===== src/rtl/bsg_noc_link_loopback.sv =====
// Per-channel NoC link loopback: each channel either passes flits between router
// and external link, or buffers router output in a small FIFO and replays it back in.
module bsg_noc_link_loopback #(
  parameter int width_p       = 32,
  parameter int channels_p    = 5,
  parameter int els_p         = 4,
  parameter int count_width_p = 16
) (
  input  logic                              clk_i,
  input  logic                              reset_n_i,
  input  logic [channels_p-1:0]             mode_i,

  input  logic [channels_p-1:0]             router_v_i,
  input  logic [channels_p*width_p-1:0]     router_data_i,
  output logic [channels_p-1:0]             router_ready_and_o,

  output logic [channels_p-1:0]             router_v_o,
  output logic [channels_p*width_p-1:0]     router_data_o,
  input  logic [channels_p-1:0]             router_ready_and_i,

  input  logic [channels_p-1:0]             ext_v_i,
  input  logic [channels_p*width_p-1:0]     ext_data_i,
  output logic [channels_p-1:0]             ext_ready_and_o,

  output logic [channels_p-1:0]             ext_v_o,
  output logic [channels_p*width_p-1:0]     ext_data_o,
  input  logic [channels_p-1:0]             ext_ready_and_i,

  output logic [channels_p-1:0]             busy_o,
  output logic [channels_p*count_width_p-1:0] count_o
);

  localparam int ptrW = $clog2(els_p);

  typedef enum logic [1:0] {PASS, LOOP, DRAIN} state_e;

  for (genvar c = 0; c < channels_p; c++) begin : gCh
    state_e                   state_q, state_d;
    logic [ptrW:0]            wrPtr_q, wrPtr_d, rdPtr_q, rdPtr_d;
    logic [count_width_p-1:0] cnt_q, cnt_d;
    logic [width_p-1:0]       mem_q [els_p];
    logic                     full, empty, enq, deq;
    logic [width_p-1:0]       rInData, eInData, head;
    logic                     rvo, rrdyo, evo, erdyo;
    logic [width_p-1:0]       rdo, edo;

    assign rInData = router_data_i[c*width_p +: width_p];
    assign eInData = ext_data_i[c*width_p +: width_p];

    // Top pointer bit distinguishes full from empty when the index bits match.
    assign empty = (wrPtr_q == rdPtr_q);
    assign full  = (wrPtr_q[ptrW] != rdPtr_q[ptrW]) &&
                   (wrPtr_q[ptrW-1:0] == rdPtr_q[ptrW-1:0]);
    assign head  = mem_q[rdPtr_q[ptrW-1:0]];

    assign enq = (state_q == LOOP) && router_v_i[c] && !full;
    assign deq = (state_q != PASS) && !empty && router_ready_and_i[c];

    always_comb begin
      wrPtr_d = enq ? wrPtr_q + 1'b1 : wrPtr_q;
      rdPtr_d = deq ? rdPtr_q + 1'b1 : rdPtr_q;
      cnt_d   = cnt_q;
      if (deq && (cnt_q != '1)) cnt_d = cnt_q + 1'b1;
      state_d = state_q;
      // Leaving LOOP/DRAIN looks at post-edge occupancy so PASS is never entered with data.
      unique case (state_q)
        PASS:    if (mode_i[c]) state_d = LOOP;
        LOOP:    if (!mode_i[c]) state_d = (wrPtr_d == rdPtr_d) ? PASS : DRAIN;
        DRAIN: begin
          if (mode_i[c])                state_d = LOOP;
          else if (wrPtr_d == rdPtr_d)  state_d = PASS;
        end
        default: state_d = PASS;
      endcase
    end

    always_comb begin
      rvo   = ext_v_i[c];
      rdo   = eInData;
      erdyo = router_ready_and_i[c];
      evo   = router_v_i[c];
      edo   = rInData;
      rrdyo = ext_ready_and_i[c];
      if (state_q != PASS) begin
        rvo   = !empty;
        rdo   = head;
        erdyo = 1'b0;
        evo   = 1'b0;
        rrdyo = (state_q == LOOP) && !full;
      end
    end

    always_ff @(posedge clk_i or negedge reset_n_i) begin
      if (!reset_n_i) begin
        state_q <= PASS;
        wrPtr_q <= '0;
        rdPtr_q <= '0;
        cnt_q   <= '0;
      end else begin
        state_q <= state_d;
        wrPtr_q <= wrPtr_d;
        rdPtr_q <= rdPtr_d;
        cnt_q   <= cnt_d;
      end
    end

    always_ff @(posedge clk_i) begin
      if (enq) mem_q[wrPtr_q[ptrW-1:0]] <= rInData;
    end

    assign router_v_o[c]                          = rvo;
    assign router_data_o[c*width_p +: width_p]    = rdo;
    assign ext_ready_and_o[c]                     = erdyo;
    assign ext_v_o[c]                             = evo;
    assign ext_data_o[c*width_p +: width_p]       = edo;
    assign router_ready_and_o[c]                  = rrdyo;
    assign busy_o[c]                              = (state_q != PASS);
    assign count_o[c*count_width_p +: count_width_p] = cnt_q;
  end

endmodule


===== config.mk =====
export PLATFORM = ihp-sg13g2
export DESIGN_NAME = bsg_noc_link_loopback
export DESIGN_NICKNAME = d
export VERILOG_FILES = /design/src/rtl/bsg_noc_link_loopback.sv
export SDC_FILE = /design/constraint.sdc
export NUM_CORES = 1
export LEC_CHECK = 0
export BUFFER_PORTS_ARGS = -buffer_cell sg13g2_buf_2
export CAP_MARGIN = 5
export CORE_MARGIN = 18
export CORE_UTILIZATION = 50
export DETAILED_ROUTE_END_ITERATION = 10
export PLACE_DENSITY = 0.75
export SLEW_MARGIN = 20
export SYNTH_ARGS = -nofsm -noshare
export SYNTH_HDL_FRONTEND = slang
export SYNTH_SLANG_ARGS = --single-unit

===== constraint.sdc =====
create_clock -name clk_i -period 2.69 [get_ports clk_i]
set_input_delay 0.538 -clock clk_i [delete_from_list [all_inputs] [get_ports clk_i]]
set_output_delay 0.538 -clock clk_i [all_outputs]
set_load 0.05 [all_outputs]

==> results of run 1 <==
## layout by cell type, fill, tap and decap left out, types with 11 or more instances in the layout
| cell | count |
|---|---|
| a21oi_1 | 28 |
| and2_1 | 28 |
| and4_1 | 11 |
| buf_1 | 194 |
| buf_16 | 113 |
| buf_2 | 794 |
| dfrbpq_1 | 760 |
| inv_1 | 35 |
| mux2_1 | 819 |
| mux4_1 | 160 |
| nand2_1 | 57 |
| nand2b_1 | 19 |
| nand3_1 | 46 |
| nand3b_1 | 11 |
| nand4_1 | 32 |
| nor2_1 | 52 |
| nor3_1 | 28 |
| nor3_2 | 11 |
| o21ai_1 | 23 |
| tiehi | 640 |
| xnor2_1 | 79 |
| xor2_1 | 28 |
## worst register-to-register path, stage by stage, from the launching register on
cell	delay, ns
dfrbpq_1	0.35
xor2_1	0.28
nor2_2	0.14
a21oi_2	0.13
nand2_2	0.09
nor2_1	0.39
buf_1	0.34
mux2_1	0.22
## flip-flops by register name, indices dropped and copies added, names as in the netlist
signal	flops
gCh.wrPtr_q	15
gCh.rdPtr_q	15
gCh.mem_q	640
gCh.cnt_q	80
gCh.state_q	10
## cell families after synthesis
logic type,count (synthesis)
simple gates,323
mux,979
xor+xnor,107
buf+inv,445
compound gates,66
other cells,1
flops,760
## Yosys cell counts (2+ instances only)
cell,count,area share
a21o_1,8,0.0015
a21oi_1,28,0.0037
a21oi_2,2,0.00043
a221oi_1,4,0.00086
and2_1,28,0.0037
and4_1,11,0.0024
buf_1,266,0.028
buf_16,4,0.0027
buf_2,56,0.0075
buf_4,43,0.0092
buf_8,41,0.014
dfrbpq_1,760,0.55
inv_1,35,0.0028
mux2_1,819,0.22
mux4_1,160,0.090
nand2_1,57,0.0061
nand2_2,2,0.00032
nand2b_1,19,0.0025
nand3_1,46,0.0062
nand3b_1,11,0.0021
nand4_1,32,0.0051
nor2_1,52,0.0056
nor2_2,7,0.0011
nor2b_1,7,0.00094
nor3_1,28,0.0037
nor3_2,11,0.0026
nor4_1,2,0.00032
o21ai_1,23,0.0031
or2_1,3,0.00040
or4_1,4,0.00086
xnor2_1,79,0.017
xor2_1,28,0.0060
## path summary, 6_finish.rpt
check                                             from                            end  slack (ns)  depth (start not counted)
max                        gCh[1].rdPtr_q[1]$_DFF_PN0_              router_data_o[35]        0.35                          6
min                        gCh[0].cnt_q[3]$_DFFE_PN0P_    gCh[0].cnt_q[3]$_DFFE_PN0P_        0.29                          1
max reg2reg                gCh[0].rdPtr_q[0]$_DFF_PN0_  gCh[0].mem_q[1][20]$_DFFE_PP_        0.64                          7
min reg2reg                gCh[0].cnt_q[3]$_DFFE_PN0P_    gCh[0].cnt_q[3]$_DFFE_PN0P_        0.29                          1
max in group asynchronous                    reset_n_i    gCh[4].cnt_q[5]$_DFFE_PN0P_        1.47                          4
min in group asynchronous                    reset_n_i   gCh[4].cnt_q[11]$_DFFE_PN0P_        0.52                          1
## where the power goes
part	internal (W)	total, W	switching [W]
clock	0.00610	0.00934	0.00324
combinational	0.00854	0.0174	0.00886
sequential	0.0223	0.0243	0.00198
total	0.0370	0.0510	0.0141
## cell type report
| type | instances | share of cell area |
|---|---|---|
| Clock buffer | 113 | 0.06250 |
| Inverter | 35 | 0.002323 |
| Multi-Input combinational cell | 1475 | 0.3194 |
| Sequential cell | 760 | 0.4540 |
| Tie cell | 640 | 0.05664 |
| Timing Repair Buffer | 989 | 0.1052 |
## layer usage
layer / vias to the layer above / share of wire
Metal1: 12220 / -
Metal2: 10420 / 0.54
Metal3: 175 / 0.46
Metal4: 2 / 0.0080
Metal5: - / 0.00026
## metrics by stage
stage	hold WS [ns]	util	total power [W]	setup slack, ns	cells
after floorplan	0.2985	-	0.03772	0.8302	3320
after global placement	0.2792	0.5703	0.04162	0.5555	3899
after detailed placement	0.2811	0.5703	0.04188	0.5260	3899
after CTS	0.2072	0.6083	0.05131	0.2696	4012
after global routing	0.1739	0.6083	0.05303	0.1414	4012
final	0.2863	0.6083	0.05105	0.3512	4012
==> flow_summary.yaml, run 1 <==
status:
  outcome: "complete, but fails checks"
  violations: "max-fanout violations"
power_and_ir_drop:
  ir_worst_vdd_mv: 13.49
  p_leak_nw: 3946
  power.density_mw_per_mm2: 622.4
die:
  core-area_mm2: 0.1348
  dieArea_mm2: 0.1635
  taps: 0
  die_w_um: 404.3
  ios: 772
  rows: 97
  start_util: 0.5032
  die_height_um: 404.3
sta:
  skew_ns: 0.02559
  drv_fanout: 1
  min_period_ns: 2.339
  setup_viol: 0
  rsz0062_at_grt: "no"
  fmaxAchievable_ghz: 0.4276
  tightest_slew_ns: 0.5885
  tns_ns: 0
  relSlewSlack: 0.7653
  fin_crit_sh: 0.8694
  finalHoldViolations: 0
  final_max_slew_viol_count: 0
synth:
  synth.area.mux_share: 0.3089
  ys.flop_type: "dfrbpq_1"
  yosys_warnings: 1
  yosys.area_share.simple: 0.04456
  ys_ff_latch: 760
  synth_compound_area_frac: 0.009762
  syn-cell-area_mm2: 0.06783
  ys_types: 37
  ys_seq_area_frac: 0.5489
  synth_xor_area_frac: 0.02290
  synth_comb_area_leader: "multiplexers"
  avgSynthCellArea_um2: 25.30
  synthCells: 2681
clock_network:
  cts_tree: "done"
  clk_latency_ns: 0.36
  clk_pin_slew_ns: 0.03
  cts_buffer_depth: 3
  htreeDepth: 4
  cts_setup_buffers: 0
  cts_made_buffers: 112
  cts_hold_buf: 0
  clock_sinks: 760
  cts_resized: 0
  cts-root-buf: "buf_16"
cells_and_area:
  drive_above_1_share: 0.2321
  fill_cells: 6320
  area_growth_pct: 20.90
  ff_latch_area_mm2: 0.03723
  antenna_cells: 0
  fin_area_mm2: 0.08201
  final_nets: 4360
  multi_input_area_mm2: 0.02619
routing:
  wl_metal4_um: 1045
  avgRoutedWirePerCell_um: 32.56
  firstDrtPassIters: 5
  via_count: 22820
  postRouteAntennaNets: 0
  metal3_length_um: 59500
  totalWireLength_um: 130600
  drt-metal2-wl_um: 70060
  drc_errors: 0
  viasPerCell: 5.688
  drtIter0Drc: 823
setup_path:
  cp_max_fo: 8
  cp.required_ns: 2.15
  endpoint_kind: "primary output"
  crit_arrival_ns: 1.80
  cp-start-kind: "flip-flop"
  critical_path_class: "reg -> out"
  path_cells: "buf_1 -> buf_1 -> buf_1 -> mux4_1 -> mux2_1 -> buf_2"
  path_buf_inv: 4
  slowest_delay_ns: 0.29
  crit_family: "buffers and inverters"
  slowest_stage: "buf_1"
  crit_top_cell: "buf_1"
global_route:
  use_metal4: 0
  grt_max_degree: 17
  grt_pass1_wl_um: 192800
  top_usage_layer: "Metal2"
  use_metal2: 0.2414
  grt_usage: 0.1005
  antenna_found_initial: 0
  grt_pass1_vias: 24800
  use_metal3: 0.1676
  overflow: 0
placement:
  post_dp_cell_area_mm2: 0.07689
  gp_congestion: 0.6094
  portBuffers: 771
  hpwl_um: 104500
flow_run:
  cap_violations: 0
hold_path:
  hp-class: "reg -> reg"
Note: power is estimated with default switching activity, not from simulation.
==> run 2, diff against run 1 <==
PLACE_DENSITY = 0.74   (was 0.75)
==> flow_summary.yaml, run 2 (synthesis gave the netlist of run 1 again) <==
power_and_ir_drop:
  power.density_mw_per_mm2: 622.1
  ir_worst_vdd_mv: 8.762
  p_leak_nw: 3931
  p_switching_w: 0.01406
  combPwrFrac: 0.341
  power_frac_clock: 0.183
  pwr-share-seq: 0.477
  p_int_w: 0.03697
  switching_share: 0.2754
die:
  die_w_um: 404.3
  ios: 772
  start_util: 0.5032
  die_height_um: 404.3
  taps: 0
  core-area_mm2: 0.1348
  rows: 97
  dieArea_mm2: 0.1635
cells_and_area:
  largest_reg_flops: 640
  final_nets: 4358
  area_growth_pct: 20.93
  ff_latch_area_mm2: 0.03723
  final_common_cell: "mux2_1"
  multi_input_area_mm2: 0.02619
  drive_above_1_share: 0.2334
  fin_area_mm2: 0.08203
  fill_cells: 6387
  antenna_cells: 0
  final_cell_mix: "mux2_1 (819), buf_2 (794), dfrbpq_1 (760), tiehi (640), buf_1 (187)"
clock_network:
  clock_sinks: 760
  htreeDepth: 4
  cts_buffer_depth: 3
  cts_tree: "done"
  cts-root-buf: "buf_16"
  cts_hold_buf: 0
  clk_latency_ns: 0.36
  cts_made_buffers: 112
  clk_pin_slew_ns: 0.02
  cts_setup_buffers: 0
  cts_resized: 0
routing:
  drtIter0Drc: 883
  postRouteAntennaNets: 0
  firstDrtPassIters: 5
  totalWireLength_um: 130500
  top_layer: "Metal5"
  drt-metal2-wl_um: 69810
  avgRoutedWirePerCell_um: 32.53
  drc_errors: 0
  wl_metal4_um: 726
  metal3_length_um: 59870
  via_count: 22690
  viasPerCell: 5.659
global_route:
  grt_usage: 0.1004
  antenna_found_initial: 0
  grt_pass1_vias: 24660
  overflow: 0
  grt_max_degree: 17
  grt_pass1_wl_um: 192200
setup_path:
  endpoint_kind: "primary output"
  path_cells: "buf_2 -> buf_1 -> mux4_1 -> mux2_1 -> buf_2"
  crit_top_cell: "buf_2"
  path_buf_inv: 3
  cp_max_fo: 7
  slowest_stage: "mux4_1"
  cp.required_ns: 2.15
  critical_path_class: "reg -> out"
  crit_family: "buffers and inverters"
  slowest_delay_ns: 0.38
  crit_arrival_ns: 1.84
  critical_path.startpoint: "gCh[4].rdPtr_q[0]$_DFF_PN0_"
  rr_startpoint: "gCh[4].rdPtr_q[0]$_DFF_PN0_"
  reg2reg_depth: 7
  cp-start-kind: "flip-flop"
  crit_cells: 5
sta:
  drv_fanout: 1
  tightest_slew_ns: 0.6000
  fin_crit_sh: 0.8825
  final_max_slew_viol_count: 0
  min_period_ns: 2.374
  relSlewSlack: 0.7607
  setup_viol: 0
  tns_ns: 0
  worst_slack_ns: 0.3162
  rsz0062_at_grt: "no"
  holdWs_ns: 0.2855
  finalHoldViolations: 0
  skew_ns: 0.01789
  fmaxAchievable_ghz: 0.4213
hold_path:
  hp-class: "reg -> reg"
  min_path_cells: 1
  hold_start: "gCh[0].cnt_q[10]$_DFFE_PN0P_"
placement:
  post_dp_cell_area_mm2: 0.07691
  dp_slack_ns: 0.5252
  portBuffers: 771
  hpwl_um: 104000
  gp_congestion: 0.6164
flow_run:
  cap_violations: 0
status:
  outcome: "complete, but fails checks"
  violations: "max-fanout violations"
==> run 2: cell count changes in the layout (fill, tap and decap cells not counted), sizes merged <==
cell,previous run,this run
buf,1102,1100
==> run 2: final cells by class <==
cell class	instances	share of cell area
clock buffers	113	0.06248
inverters	35	0.002322
multi-input cells	1475	0.3193
flip-flops and latches	760	0.4539
tie cells	640	0.05662
repair buffers	987	0.1054
==> run 2: routing by layer <==
layer / track usage / vias up
Metal1: - / 12220
Metal5: 0 / -
Metal2: 0.2391 / 10320
Metal4: 0.0002295 / 2
Metal3: 0.1687 / 152
==> run 2: path summary, 6_finish.rpt <==
| path | endpoint | slack, ns |
|---|---|---|
| max | router_data_o[131] | 0.32 |
| min | gCh[0].cnt_q[10]$_DFFE_PN0P_ | 0.29 |
| max reg2reg | gCh[4].mem_q[3][19]$_DFFE_PP_ | 0.70 |
| min reg2reg | gCh[0].cnt_q[10]$_DFFE_PN0P_ | 0.29 |
| max in group asynchronous | gCh[1].cnt_q[10]$_DFFE_PN0P_ | 1.50 |
| min in group asynchronous | gCh[4].cnt_q[11]$_DFFE_PN0P_ | 0.55 |
==> run 2: through the flow <==
| stage | total power, W | cells | util |
|---|---|---|---|
| CTS | 0.05133 | 4010 | 0.6085 |
| floorplan | 0.03772 | 3320 | - |
| global placement | 0.04166 | 3897 | 0.5705 |
| global route | 0.05303 | 4010 | 0.6085 |
| finish | 0.05103 | 4010 | 0.6085 |
| detailed placement | 0.04187 | 3897 | 0.5705 |
==> run 2: power by group through the flow <==
stage	registers (W)	logic, W	clock network, W
2_1_floorplan	0.0239	0.0139	0
4_1_cts	0.0244	0.0175	0.00944
3_5_place_dp	0.0245	0.0174	0
3_3_place_gp	0.0244	0.0173	0
6_report	0.0243	0.0174	0.00933
5_1_grt	0.0248	0.0184	0.00983
==> run 3, diff against run 2 <==
CORE_UTILIZATION = 39   (was 50)
PLACE_DENSITY = 0.59   (was 0.74)
==> flow_summary.yaml, run 3 (synthesis gave the netlist of run 1 again) <==
power_and_ir_drop:
  p_int_w: 0.03698
  switching_share: 0.2762
  pwr-share-seq: 0.474
  power_frac_clock: 0.185
  combPwrFrac: 0.341
  ir_worst_vdd_mv: 11.88
  power.density_mw_per_mm2: 622.6
  p_leak_nw: 6283
  p_switching_w: 0.01411
routing:
  firstDrtPassIters: 4
  metal3_length_um: 63170
  drt-metal2-wl_um: 71580
  drc_errors: 0
  drtIter0Drc: 820
  totalWireLength_um: 135700
  viasPerCell: 5.573
  avgRoutedWirePerCell_um: 33.76
  via_count: 22400
  postRouteAntennaNets: 0
  wl_metal4_um: 923
clock_network:
  cts_made_buffers: 112
  cts-root-buf: "buf_16"
  cts_resized: 0
  htreeDepth: 4
  cts_tree: "done"
  clk_pin_slew_ns: 0.02
  cts_setup_buffers: 0
  cts_buffer_depth: 3
  clk_latency_ns: 0.35
  cts_hold_buf: 0
  clock_sinks: 760
hold_path:
  hold_start: "gCh[1].cnt_q[3]$_DFFE_PN0P_"
  hp-class: "reg -> reg"
sta:
  final_max_slew_viol_count: 0
  tns_ns: 0
  worst_slack_ns: 0.3635
  skew_ns: 0.01686
  fin_crit_sh: 0.8649
  setup_viol: 0
  drv_fanout: 1
  rsz0062_at_grt: "no"
  tightest_slew_ns: 0.5751
  relSlewSlack: 0.7706
  fmaxAchievable_ghz: 0.4298
  min_period_ns: 2.326
  finalHoldViolations: 0
setup_path:
  cp_max_fo: 8
  cp-start-kind: "flip-flop"
  path_cells: "buf_2 -> buf_2 -> buf_1 -> mux4_1 -> mux2_1 -> buf_2"
  cp.required_ns: 2.15
  slowest_delay_ns: 0.31
  crit_family: "buffers and inverters"
  slowest_stage: "dfrbpq_1"
  critical_path.startpoint: "gCh[1].rdPtr_q[1]$_DFF_PN0_"
  path_buf_inv: 4
  critical_path_class: "reg -> out"
  crit_arrival_ns: 1.79
  rrSetupSlack_ns: 0.78
  endpoint_kind: "primary output"
  rr_startpoint: "gCh[1].rdPtr_q[1]$_DFF_PN0_"
  crit_top_cell: "buf_2"
global_route:
  grt_max_degree: 17
  grt_usage: 0.08218
  grt_pass1_vias: 24890
  antenna_found_initial: 0
  grt_pass1_wl_um: 195500
  overflow: 0
cells_and_area:
  final_cell_mix: "mux2_1 (819), buf_2 (797), dfrbpq_1 (760), tiehi (640), buf_1 (197)"
  final_common_cell: "mux2_1"
  antenna_cells: 0
  area_growth_pct: 20.99
  largest_reg_flops: 640
  ff_latch_area_mm2: 0.03723
  drive_above_1_share: 0.2326
  final_util: 0.4738
  multi_input_area_mm2: 0.02619
  fill_cells: 9594
  final_nets: 4367
placement:
  portBuffers: 771
  gp_congestion: 0.5723
  dp_slack_ns: 0.6335
  hpwl_um: 107600
die:
  rows: 110
  dieArea_mm2: 0.2053
  ios: 772
  die_w_um: 453.1
  core-area_mm2: 0.1732
  taps: 0
  die_height_um: 453.1
  start_util: 0.3916
flow_run:
  cap_violations: 0
status:
  violations: "max-fanout violations"
  outcome: "complete, but fails checks"
-- run 3: path summary, 6_finish.rpt --
path,end,cells after the start
worst max-delay path,router_data_o[32],6
worst min-delay path,gCh[1].cnt_q[3]$_DFFE_PN0P_,1
max in group asynchronous,gCh[1].state_q[0]$_DFFE_PN0P_,4
worst min register to register,gCh[1].cnt_q[3]$_DFFE_PN0P_,1
min in group asynchronous,gCh[0].cnt_q[12]$_DFFE_PN0P_,2
worst max register to register,gCh[1].mem_q[2][20]$_DFFE_PP_,7
-- run 3: metrics by stage --
| step | std cells | instance area [um^2] | power (W) | hold slack, ns |
|---|---|---|---|---|
| 3_3_place_gp | 3906 | 76950 | 0.04190 | 0.2832 |
| 6_report | 4019 | 82080 | 0.05110 | 0.2884 |
| 4_1_cts | 4019 | 82080 | 0.05153 | 0.2095 |
| 3_5_place_dp | 3906 | 76950 | 0.04198 | 0.2847 |
| 2_1_floorplan | 3320 | 72470 | 0.03772 | 0.2985 |
| 5_1_grt | 4019 | 82080 | 0.05328 | 0.2253 |
-- run 3: power by group through the flow --
stage / Clock [W] / Sequential [W] / Combinational, W
after floorplan: 0 / 0.0239 / 0.0139
after global placement: 0 / 0.0244 / 0.0175
after detailed placement: 0 / 0.0244 / 0.0176
after CTS: 0.00956 / 0.0243 / 0.0177
after global routing: 0.00998 / 0.0247 / 0.0186
final: 0.00943 / 0.0242 / 0.0174
-- run 3: cell type report --
| class | instances | share of cell area |
|---|---|---|
| clock buffers | 113 | 0.06245 |
| tie cells | 640 | 0.05659 |
| flip-flops and latches | 760 | 0.4536 |
| multi-input cells | 1475 | 0.3191 |
| repair buffers | 996 | 0.1059 |
| inverters | 35 | 0.002321 |
-- run 3: layer usage --
layer / share of wire / GRT usage / vias up
Metal1: - / - / 12230
Metal3: 0.47 / 0.1416 / 90
Metal2: 0.53 / 0.1911 / 10080
Metal4: 0.0068 / 0.0001213 / 0
Metal5: 0 / 0 / -
